`src/rtl/cnt_period_seq.sv`:
```
// cnt_period_seq: command sequencer for a 4-bit loadable binary counter.
// A command (preset, repeat count) is accepted over a valid/ready handshake.
// The block then drives the counter's ld/cnt/data inputs and watches its
// carry-out to build periods of programmable length. It emits one tick per
// completed period and a done pulse after the last period of a finite command.
// A repeat count of zero runs periods continuously until stop_i or reset.

module cnt_period_seq #(
    parameter int CNT_W = 4,
    parameter int REP_W = 4
) (
    input  logic             clk_i,
    input  logic             rst_i,
    input  logic             cmd_valid_i,
    output logic             cmd_ready_o,
    input  logic [CNT_W-1:0] preset_i,
    input  logic [REP_W-1:0] reps_i,
    input  logic             pause_i,
    input  logic             stop_i,
    input  logic             carry_i,
    output logic             ld_o,
    output logic             cnt_o,
    output logic [CNT_W-1:0] data_o,
    output logic             busy_o,
    output logic             per_tick_o,
    output logic             done_o
);

    typedef enum logic [1:0] {
        S_IDLE  = 2'd0,
        S_LOAD  = 2'd1,
        S_COUNT = 2'd2,
        S_DONE  = 2'd3
    } state_t;

    localparam logic [REP_W-1:0] REP_ONE  = {{(REP_W-1){1'b0}}, 1'b1};
    localparam logic [REP_W-1:0] REP_ZERO = {REP_W{1'b0}};

    state_t             r_state;
    state_t             w_state_nxt;
    logic [CNT_W-1:0]   r_preset;
    logic [CNT_W-1:0]   w_preset_nxt;
    logic [REP_W-1:0]   r_rem;
    logic [REP_W-1:0]   w_rem_nxt;
    logic               r_tick;
    logic               w_tick_nxt;
    logic               w_accept;

    // A command is taken only while idle and never while reset is held.
    assign cmd_ready_o = (r_state == S_IDLE) && !rst_i;
    assign w_accept    = cmd_valid_i && cmd_ready_o;

    // Counter control and status are decoded straight from the state so the
    // counter sees ld/cnt in the same cycle the sequencer is in LOAD/COUNT.
    assign ld_o       = (r_state == S_LOAD);
    assign data_o     = r_preset;
    assign cnt_o      = (r_state == S_COUNT) && !pause_i && !stop_i;
    assign busy_o     = (r_state != S_IDLE);
    assign done_o     = (r_state == S_DONE);
    assign per_tick_o = r_tick;

    // State register, latched command fields and the registered period tick.
    always_ff @(posedge clk_i or posedge rst_i) begin
        if (rst_i) begin
            r_state  <= S_IDLE;
            r_preset <= {CNT_W{1'b0}};
            r_rem    <= REP_ZERO;
            r_tick   <= 1'b0;
        end else begin
            r_state  <= w_state_nxt;
            r_preset <= w_preset_nxt;
            r_rem    <= w_rem_nxt;
            r_tick   <= w_tick_nxt;
        end
    end

    // Next-state logic: command accept, period reload, repeat bookkeeping.
    always_comb begin
        w_state_nxt  = r_state;
        w_preset_nxt = r_preset;
        w_rem_nxt    = r_rem;
        w_tick_nxt   = 1'b0;
        case (r_state)
            S_IDLE: begin
                if (w_accept) begin
                    w_preset_nxt = preset_i;
                    w_rem_nxt    = reps_i;
                    w_state_nxt  = S_LOAD;
                end else begin
                    w_state_nxt  = S_IDLE;
                end
            end
            S_LOAD: begin
                if (stop_i) begin
                    w_state_nxt = S_IDLE;
                end else begin
                    w_state_nxt = S_COUNT;
                end
            end
            S_COUNT: begin
                // Abort wins over a carry arriving in the same cycle.
                if (stop_i) begin
                    w_state_nxt = S_IDLE;
                end else if (carry_i) begin
                    w_tick_nxt = 1'b1;
                    if (r_rem == REP_ONE) begin
                        w_state_nxt = S_DONE;
                    end else begin
                        // Zero means continuous: leave it at zero forever.
                        if (r_rem != REP_ZERO) begin
                            w_rem_nxt = r_rem - REP_ONE;
                        end else begin
                            w_rem_nxt = r_rem;
                        end
                        w_state_nxt = S_LOAD;
                    end
                end else begin
                    w_state_nxt = S_COUNT;
                end
            end
            S_DONE: begin
                w_state_nxt = S_IDLE;
            end
            default: begin
                w_state_nxt = S_IDLE;
            end
        endcase
    end

endmodule

```
`config.mk`:
```
export PLATFORM = ihp-sg13g2
export DESIGN_NAME = cnt_period_seq
export DESIGN_NICKNAME = d
export VERILOG_FILES = /design/src/rtl/cnt_period_seq.sv
export SDC_FILE = /design/constraint.sdc
export NUM_CORES = 1
export LEC_CHECK = 0
export BUFFER_PORTS_ARGS = -buffer_cell sg13g2_buf_2
export CAP_MARGIN = 20
export CORE_AREA = 20 20 83 86
export DETAILED_ROUTE_END_ITERATION = 8
export DIE_AREA = 0 0 103 106
export HOLD_SLACK_MARGIN = 0.06
export PLACE_DENSITY = 0.48
export SETUP_SLACK_MARGIN = 0.3
export SYNTH_ARGS = -nofsm -noshare
export SYNTH_HDL_FRONTEND = slang
export SYNTH_SLANG_ARGS = --single-unit
```
`constraint.sdc`:
```
create_clock -name clk_i -period 1.55 [get_ports clk_i]
set_input_delay 0.31 -clock clk_i [delete_from_list [all_inputs] [get_ports clk_i]]
set_output_delay 0.31 -clock clk_i [all_outputs]
set_load 0.005 [all_outputs]
```
==> impl_metrics.env, run 1 <==
export IMPL_ys_seq_elements=11
export IMPL_synth_top_area_share=0.521
export IMPL_drv_fanout=0
export IMPL_seq_area_frac_synth=0.521
export IMPL_post_route_min_period_ns=1.10
export IMPL_grt_pass1_vias=582
export IMPL_cts_tree="built"
export IMPL_setup_worst_path_start_class="flip-flop"
export IMPL_hold_path_end="r_rem[3]$_DFFE_PP0P_"
export IMPL_tightest_slew_ns=0.243
export IMPL_avgViaCountPerCell=5.67
export IMPL_grt_max_degree=8
export IMPL_r2r_start="r_state[0]$_DFF_PP0_"
export IMPL_dp_hpwl_um=1780
export IMPL_htree_levels=1
export IMPL_syn_nets=73
export IMPL_syn_inst=59
export IMPL_synth_largest_area_cell="dfrbpq_1"
export IMPL_ant_nets=0
export IMPL_critPathCaptureType="primary output"
export IMPL_skew_ns=0.00281
export IMPL_critPathSlowestCell="dfrbpq_1"
export IMPL_n_antenna_cell=0
export IMPL_start_util=0.274
export IMPL_ioPinCount=24
export IMPL_synth_commonest_cells="11 x dfrbpq_1, 6 x nand3_1, 6 x o21ai_1"
export IMPL_cp_arrival_ns=0.79
export IMPL_vias=505
export IMPL_num_nets_final=104
export IMPL_busiest_layer="Metal2"
export IMPL_synth_distinct_cells=22
export IMPL_metal4_usage=0
export IMPL_synth_area_per_cell_um2=17.5
export IMPL_clkSinkCount=11
export IMPL_r2r_cells=4
export IMPL_path_clk_slew_ns=0.06
export IMPL_finalMaxSlewViolations=0
export IMPL_dp_cells=83
export IMPL_netlist_top_cells_area="dfrbpq_1 52%, mux2_1 8.8%, nand3_1 5.3%"
export IMPL_ys_flop_type="dfrbpq_1"
export IMPL_whs_path_depth=2
export IMPL_rows=16
export IMPL_wl_per_cell_um=24.0
export IMPL_worst_path_max_fanout=6
export IMPL_cts_buffers=3
export IMPL_die_x_um=103
export IMPL_crit_chain="nor2b_2 -> nand2b_1 -> nor2_1 -> buf_2"
export IMPL_final_cells=89
export IMPL_place_gp_congestion=0.524
export IMPL_fp_dieH_um=106
export IMPL_yosysMostFrequentCell="dfrbpq_1"
export IMPL_clkLatencyLatePin_ns=0.16
export IMPL_slew_headroom=0.903
export IMPL_coreArea_um2=3770
export IMPL_grt_pass1_wl_um=3380
export IMPL_r2r_end="r_rem[3]$_DFFE_PP0P_"
export IMPL_drc_errors=0
export IMPL_drt_total_wl_um=2140
export IMPL_yosys_warnings=1
export IMPL_rsz0062_at_grt="false"
export IMPL_cpPeakStageDelay_ns=0.25
export IMPL_r2r_setup_slack_ns=0.58
export IMPL_max_vdd_ir_drop_mv=1.83
export IMPL_hold_viol=0
export IMPL_io_buffers=23
export IMPL_cp_buffers_inverters=1
export IMPL_grt_metal3_usage=0.0566
export IMPL_netlist_area_um2=1030
export IMPL_firstDrtPassIters=4
export IMPL_finalCritPeriodShare=0.711
export IMPL_outcome="complete, no violations"
export IMPL_setup_viol=0
export IMPL_crit_type="reg -> out"
export IMPL_antenna_found_initial=0
export IMPL_grt_usage=0.0298
export IMPL_grt_ovfl_total=0
export IMPL_num_fill_cells=264
export IMPL_tapCellCount=0
export IMPL_fin_tns_setup_ns=0
export IMPL_grtUsagemetal2=0.0630
export IMPL_area_delta_synth_final_pct=25.4
export IMPL_fmax_mhz=907
export IMPL_leakage_uw=0.157
export IMPL_clockBufferDepth=2
export IMPL_crit_family="simple AND/OR/NAND/NOR gates"
export IMPL_cap_violations=0
export IMPL_dieArea_um2=10900
export IMPL_powerDensity_nw_per_um2=545
export IMPL_hp_start="r_rem[3]$_DFFE_PP0P_"
export IMPL_cp_required_ns=1.24
export IMPL_drt_initial_drc_count=29
export IMPL_hold_class="reg -> reg"
export IMPL_drive_gt1_frac=0.360
export IMPL_cts_root_buf="buf_2"
[sequential cells by signal, summed over array words and instances (netlist names)]
register    flops
data_o          4
per_tick_o      1
r_rem           4
r_state         2
[layer usage]
layer	routed length (µm)	vias to the layer above	share of wire
Metal4	5	0	0.0023
Metal1	-	275	-
Metal3	1190	4	0.56
Metal5	0	-	0
Metal2	938	226	0.44
[repair_timing]
item                                    in CTS  in global routing
hold buffers                                 0                  0
endpoints found under the setup margin       0                  1
gates resized for setup                      0                  0
setup buffers                                0                  2
[metrics by stage]
step	cell area (µm²)	utilization	power, µW	hold WS (ns)	worst slack, ns
final	1300	0.344	707	0.304	0.448
after CTS	1280	0.340	714	0.311	0.356
after floorplan	1030	-	557	0.267	0.696
after global placement	1250	0.331	619	0.299	0.540
after detailed placement	1250	0.331	619	0.293	0.555
after global routing	1300	0.344	745	0.322	0.340
[worst max-delay path by stage]
stage | startpoint | end | depth (start not counted)
after floorplan | r_state[1]$_DFF_PP0_ | cnt_o | 3
after global placement | r_state[1]$_DFF_PP0_ | cnt_o | 4
after detailed placement | r_state[1]$_DFF_PP0_ | cnt_o | 4
after CTS | r_state[1]$_DFF_PP0_ | cnt_o | 4
after global routing | r_state[1]$_DFF_PP0_ | cnt_o | 4
final | r_state[1]$_DFF_PP0_ | cnt_o | 4
[report_power, final]
group | internal [µW] | switching (µW)
Combinational | 67.0 | 57.7
Sequential | 455 | 31.3
Clock | 40.5 | 55.4
Total | 563 | 144
[tightest hold or removal path: stages, from the launching register on]
cell and delay, ns:
dfrbpq_1 0.19, nand3_1 0.04, o21ai_1 0.04
[final cells by class]
type,count,area (µm²),share of cell area
clock inverter,1,5.44,0.00420
timing repair buffer,26,230,0.178
multi-input combinational,43,468,0.361
sequential,11,539,0.415
clock buffer,3,27.2,0.0210
inverter,5,27.2,0.0210
[cell families after synthesis]
kind of cell	after synthesis	share of synthesized area
AND/OR/NAND/NOR	28	0.274
flip-flops	11	0.521
AO/OA/AOI/OAI	10	0.0912
multiplexers	5	0.0877
buffers and inverters	5	0.0263
[cells in the final DEF (no fill, tap or decap), types with 2 or more instances in the layout]
cell and count:
a22oi_1 2, mux2_1 5, dfrbpq_1 11, and2_1 2, o21ai_1 6, buf_2 26, nor2b_1 2, inv_1 6
buf_1 3, a21oi_1 2, nor2_1 5, nand2b_1 2, nand3_1 6
(Power assumes the default switching activity.)
==> run 2, diff against run 1 <==
Clock period 1.55 ns to 1.05 ns, I/O delays scaled along.
==> run 2 against run 1 <==
  * Cell area up 13%
  * Setup slack worse by 0.35 ns
  * Non-clock buffer count up 14
  * Final cell count up 16%
  * Utilization up 4.5 points
  * Critical path depth up 2
  * Combinational power up 81%
  * Power up 54%
  * Die area unchanged
==> impl_metrics.env, run 2 (synthesis gave the netlist of run 1 again) <==
export IMPL_ant_nets=0
export IMPL_rsz0062_at_grt="true"
export IMPL_critPathSlowestCell="dfrbpq_2"
export IMPL_grt_pass1_vias=590
export IMPL_io_buffers=23
export IMPL_fp_dieH_um=106
export IMPL_drv_fanout=0
export IMPL_firstDrtPassIters=4
export IMPL_r2r_cells=6
export IMPL_final_cell_mix="31 x buf_2, 9 x dfrbpq_1, 9 x buf_1"
export IMPL_worst_path_max_fanout=4
export IMPL_fin_tns_setup_ns=0
export IMPL_ioPinCount=24
export IMPL_cts_tree="built"
export IMPL_cp_required_ns=1.10
export IMPL_r2r_start="r_state[1]$_DFF_PP0_"
export IMPL_area_delta_synth_final_pct=41.8
export IMPL_path_clk_slew_ns=0.06
export IMPL_layout_commonest_cell="buf_2"
export IMPL_r2r_end="data_o[2]$_DFFE_PP0P_"
export IMPL_drc_errors=0
export IMPL_place_gp_congestion=0.523
export IMPL_cap_violations=0
export IMPL_avgViaCountPerCell=5.36
export IMPL_vias=552
export IMPL_switching_share=0.210
export IMPL_r2r_setup_slack_ns=0.1
export IMPL_dp_hpwl_um=1690
export IMPL_die_x_um=103
export IMPL_cpPeakStageDelay_ns=0.21
export IMPL_coreArea_um2=3770
export IMPL_seq_area_um2=543
export IMPL_tightest_slew_ns=0.197
export IMPL_finalMaxSlewViolations=0
export IMPL_clockBufferDepth=2
export IMPL_wl_per_cell_um=22.9
export IMPL_setup_viol=0
export IMPL_post_route_min_period_ns=0.951
export IMPL_skew_ns=0.00348
export IMPL_critical_path_startpoint="r_state[1]$_DFF_PP0_"
export IMPL_leakage_uw=0.150
export IMPL_drive_gt1_frac=0.437
export IMPL_slew_headroom=0.922
export IMPL_share_comb_of_total_power=0.207
export IMPL_power_internal_uw=861
export IMPL_num_fill_cells=255
export IMPL_cts_root_buf="buf_2"
export IMPL_grt_pass1_wl_um=3530
export IMPL_crit_type="reg -> reg"
export IMPL_htree_levels=1
export IMPL_postCtsHoldBufs=0
export IMPL_num_nets_final=118
export IMPL_antenna_found_initial=0
export IMPL_tapCellCount=0
export IMPL_powerDensity_nw_per_um2=744
export IMPL_critPathCaptureType="flip-flop"
export IMPL_start_util=0.274
export IMPL_rows=16
export IMPL_clkPwrFrac=0.131
export IMPL_fmax_mhz=1050
export IMPL_hold_viol=0
export IMPL_clkSinkCount=11
export IMPL_p_switching_uw=229
export IMPL_endpoint="data_o[2]$_DFFE_PP0P_"
export IMPL_p_seq_frac=0.662
export IMPL_hold_class="in -> reg"
export IMPL_drt_total_wl_um=2360
export IMPL_crit_chain="buf_4 -> nor3_2 -> buf_1 -> nand2_2 -> buf_2 -> mux2_1"
export IMPL_cts_buffers=3
export IMPL_grt_ovfl_total=0
export IMPL_grt_max_degree=8
export IMPL_whs_ns=0.235
export IMPL_grt_usage=0.0302
export IMPL_max_vdd_ir_drop_mv=5.38
export IMPL_outcome="complete, no violations"
export IMPL_finalCritPeriodShare=0.905
export IMPL_drt_initial_drc_count=43
export IMPL_cp_arrival_ns=1.00
export IMPL_multi_input_area_um2=483
export IMPL_setup_worst_path_start_class="flip-flop"
export IMPL_clkLatencyLatePin_ns=0.16
export IMPL_dieArea_um2=10900
export IMPL_n_antenna_cell=0
-- run 2: cell count changes in the layout (fill, tap and decap cells not counted), sizes merged --
cell / change
buf: +14
-- run 2: how the worst min path moves through the flow --
stage	from	endpoint	slack, ns	cells past startpoint
floorplan	r_rem[3]$_DFFE_PP0P_	r_rem[3]$_DFFE_PP0P_	0.27	2
finish	preset_i[3]	data_o[3]$_DFFE_PP0P_	0.24	2
global placement	r_rem[3]$_DFFE_PP0P_	r_rem[3]$_DFFE_PP0P_	0.29	2
detailed placement	r_rem[3]$_DFFE_PP0P_	r_rem[3]$_DFFE_PP0P_	0.29	2
CTS	preset_i[2]	data_o[2]$_DFFE_PP0P_	0.23	2
global route	preset_i[1]	data_o[1]$_DFFE_PP0P_	0.22	2
-- run 2: per-layer routing --
metal   wire length [µm]  part of all wire  GRT usage
Metal5                 0                 0          0
Metal4                31             0.013          0
Metal3              1120              0.47     0.0513
Metal2              1210              0.51     0.0722
-- run 2: cell type report --
class | instances | area share
clock buffer | 3 | 0.0186
clock inverter | 1 | 0.00371
inverter | 5 | 0.0186
multi-input combinational | 43 | 0.329
sequential | 11 | 0.370
timing repair buffer | 40 | 0.260
-- run 2: stage by stage --
stage          utilization  std cells  total power (µW)  instance area, µm²  setup WS [ns]
2_1_floorplan            -         59               825                1040          0.226
4_1_cts              0.374         98              1080                1410          0.131
5_1_grt              0.388        103              1150                1470         0.0384
3_5_place_dp         0.335         84               917                1260          0.153
6_report             0.388        103              1090                1470         0.0992
3_3_place_gp         0.335         84               919                1260          0.155
-- run 2: power groups by stage --
stage	Clock, µW	Combinational (µW)	Sequential, µW
after floorplan	0	107	718
after global placement	0	191	729
after detailed placement	0	187	729
after CTS	151	213	721
after global routing	167	251	730
final	143	226	722
-- run 2: worst max-delay path, delay by kind of cell, from the launching register on --
kind / cells / cell delay (ns)
multiplexers: 1 / 0.13
buffers and inverters: 3 / 0.29
flip-flops: 1 / 0.21
AND/OR/NAND/NOR: 2 / 0.21
-- run 2: what timing repair did --
action                                  in CTS  in global routing
resized for setup                            4                  5
pin swaps                                    3                  3
endpoints found under the setup margin      14                 16
setup buffers                               10                  5
==> run 3, diff against run 2 <==
Settings changed: CELL_PAD_IN_SITES_DETAIL_PLACEMENT set to 2, CELL_PAD_IN_SITES_GLOBAL_PLACEMENT set to 2, PLACE_DENSITY 0.48 to 0.7.
==> run 3 against run 2 <==
  * Power is 1.7% higher
  * Sequential share of layout area stayed put
  * Critical path depth is 2 lower
  * Non-clock buffer count is 3 lower
  * Combinational power is 4% higher
  * Utilization stayed put
  * Setup slack better by 0.024 ns
  * Critical endpoint is now cnt_o
  * Largest power group unchanged
  * Highest routed layer unchanged
==> impl_metrics.env, run 3 (synthesis gave the netlist of run 1 again) <==
export IMPL_area_delta_synth_final_pct=41.8
export IMPL_fmax_mhz=1080
export IMPL_rows=16
export IMPL_drt_total_wl_um=2650
export IMPL_finalCritPeriodShare=0.882
export IMPL_slew_headroom=0.905
export IMPL_critPathCaptureType="primary output"
export IMPL_io_buffers=23
export IMPL_postCtsHoldBufs=0
export IMPL_clockBufferDepth=2
export IMPL_leakage_uw=0.146
export IMPL_r2r_start="r_state[1]$_DFF_PP0_"
export IMPL_coreArea_um2=3770
export IMPL_drt_initial_drc_count=17
export IMPL_drive_gt1_frac=0.460
export IMPL_num_nets_final=115
export IMPL_grt_usage=0.0340
export IMPL_multi_input_area_um2=499
export IMPL_dieArea_um2=10900
export IMPL_path_clk_slew_ns=0.07
export IMPL_hold_path_end="data_o[3]$_DFFE_PP0P_"
export IMPL_crit_chain="nor2b_2 -> nand2b_1 -> nor2_1 -> buf_2"
export IMPL_r2r_cells=5
export IMPL_r2r_setup_slack_ns=0.13
export IMPL_cts_buffers=3
export IMPL_rsz0062_at_grt="true"
export IMPL_antenna_found_initial=0
export IMPL_grt_max_degree=9
export IMPL_critPathSlowestCell="dfrbpq_2"
export IMPL_cts_tree="built"
export IMPL_grt_pass1_vias=606
export IMPL_tightest_slew_ns=0.239
export IMPL_final_setup_worst_slack_ns=0.124
export IMPL_final_cell_mix="29 x buf_2, 9 x dfrbpq_1, 8 x buf_1"
export IMPL_crit_type="reg -> out"
export IMPL_place_gp_congestion=0.519
export IMPL_start_util=0.274
export IMPL_place_ws_ns=0.144
export IMPL_cap_violations=0
export IMPL_setup_viol=0
export IMPL_die_x_um=103
export IMPL_htree_levels=1
export IMPL_hold_viol=0
export IMPL_drv_fanout=0
export IMPL_ant_nets=0
export IMPL_clkSinkCount=11
export IMPL_seq_area_um2=543
export IMPL_max_vdd_ir_drop_mv=3.26
export IMPL_fin_tns_setup_ns=0
export IMPL_vias=540
export IMPL_cp_arrival_ns=0.72
export IMPL_layout_commonest_cell="buf_2"
export IMPL_num_fill_cells=276
export IMPL_cpPeakStageDelay_ns=0.21
export IMPL_hp_start="preset_i[3]"
export IMPL_outcome="complete, no violations"
export IMPL_cts_root_buf="buf_2"
export IMPL_drc_errors=0
export IMPL_worst_path_max_fanout=4
export IMPL_tapCellCount=0
export IMPL_hold_class="in -> reg"
export IMPL_powerDensity_nw_per_um2=757
export IMPL_fp_dieH_um=106
export IMPL_dp_hpwl_um=2040
export IMPL_ioPinCount=24
export IMPL_avgViaCountPerCell=5.40
export IMPL_grt_pass1_wl_um=3970
export IMPL_finalMaxSlewViolations=0
export IMPL_r2r_end="r_rem[0]$_DFFE_PP0P_"
export IMPL_whs_path_depth=2
export IMPL_wl_per_cell_um=26.5
export IMPL_post_route_min_period_ns=0.926
export IMPL_clkLatencyLatePin_ns=0.17
export IMPL_firstDrtPassIters=4
export IMPL_grt_ovfl_total=0
export IMPL_skew_ns=0.00360
export IMPL_cp_required_ns=0.84
export IMPL_setup_worst_path_start_class="flip-flop"
export IMPL_n_antenna_cell=0
run 3: cell types whose count changed in the layout (fill, tap and decap cells not counted), sizes merged:
| cell | before | now |
|---|---|---|
| buf | 43 | 40 |
run 3: layer usage:
layer   vias up  routed length, µm  global-route usage
Metal1      297                  -                   -
Metal4        0                 11                   0
Metal5        -                  0                   0
Metal2      241               1390              0.0846
Metal3        2               1240              0.0556
run 3: final cells by class:
class	instances	area share
Clock inverter	1	0.00371
Inverter	5	0.0186
Clock buffer	3	0.0186
Multi-Input combinational cell	43	0.340
Timing Repair Buffer	37	0.249
Sequential cell	11	0.370
run 3: worst max-delay path, delay by kind of cell, from the launching register on:
kind | cells | cell delay [ns]
and+or+nand+nor | 3 | 0.25
buffers and inverters | 1 | 0.08
DFF | 1 | 0.21
run 3: worst max path at each step:
stage | to | slack [ns] | startpoint
after floorplan | r_rem[0]$_DFFE_PP0P_ | 0.23 | r_state[0]$_DFF_PP0_
after global placement | r_rem[0]$_DFFE_PP0P_ | 0.16 | r_state[0]$_DFF_PP0_
after detailed placement | r_rem[1]$_DFFE_PP0P_ | 0.14 | rst_i
after CTS | cnt_o | 0.13 | r_state[1]$_DFF_PP0_
after global routing | cnt_o | 0.06 | r_state[1]$_DFF_PP0_
final | cnt_o | 0.12 | r_state[1]$_DFF_PP0_
run 3: per-stage QoR:
stage | area (µm²) | util | power, µW | std cells | hold WS [ns]
2_1_floorplan | 1040 | - | 825 | 59 | 0.267
3_3_place_gp | 1260 | 0.335 | 922 | 84 | 0.283
3_5_place_dp | 1260 | 0.335 | 926 | 84 | 0.285
4_1_cts | 1420 | 0.377 | 1110 | 97 | 0.226
5_1_grt | 1470 | 0.388 | 1160 | 100 | 0.212
6_report | 1470 | 0.388 | 1110 | 100 | 0.231
run 3: timing repair:
action	CTS	global route
setup buffers	9	3
setup endpoints to repair	14	16
gates resized for setup	9	3
pin swaps	7	1
run 3: report_power, final:
part           internal, µW  total [µW]  switching, µW
clock network          60.0         148           87.7
logic                   132         234            102
registers               673         728           54.3
total                   865        1110            244
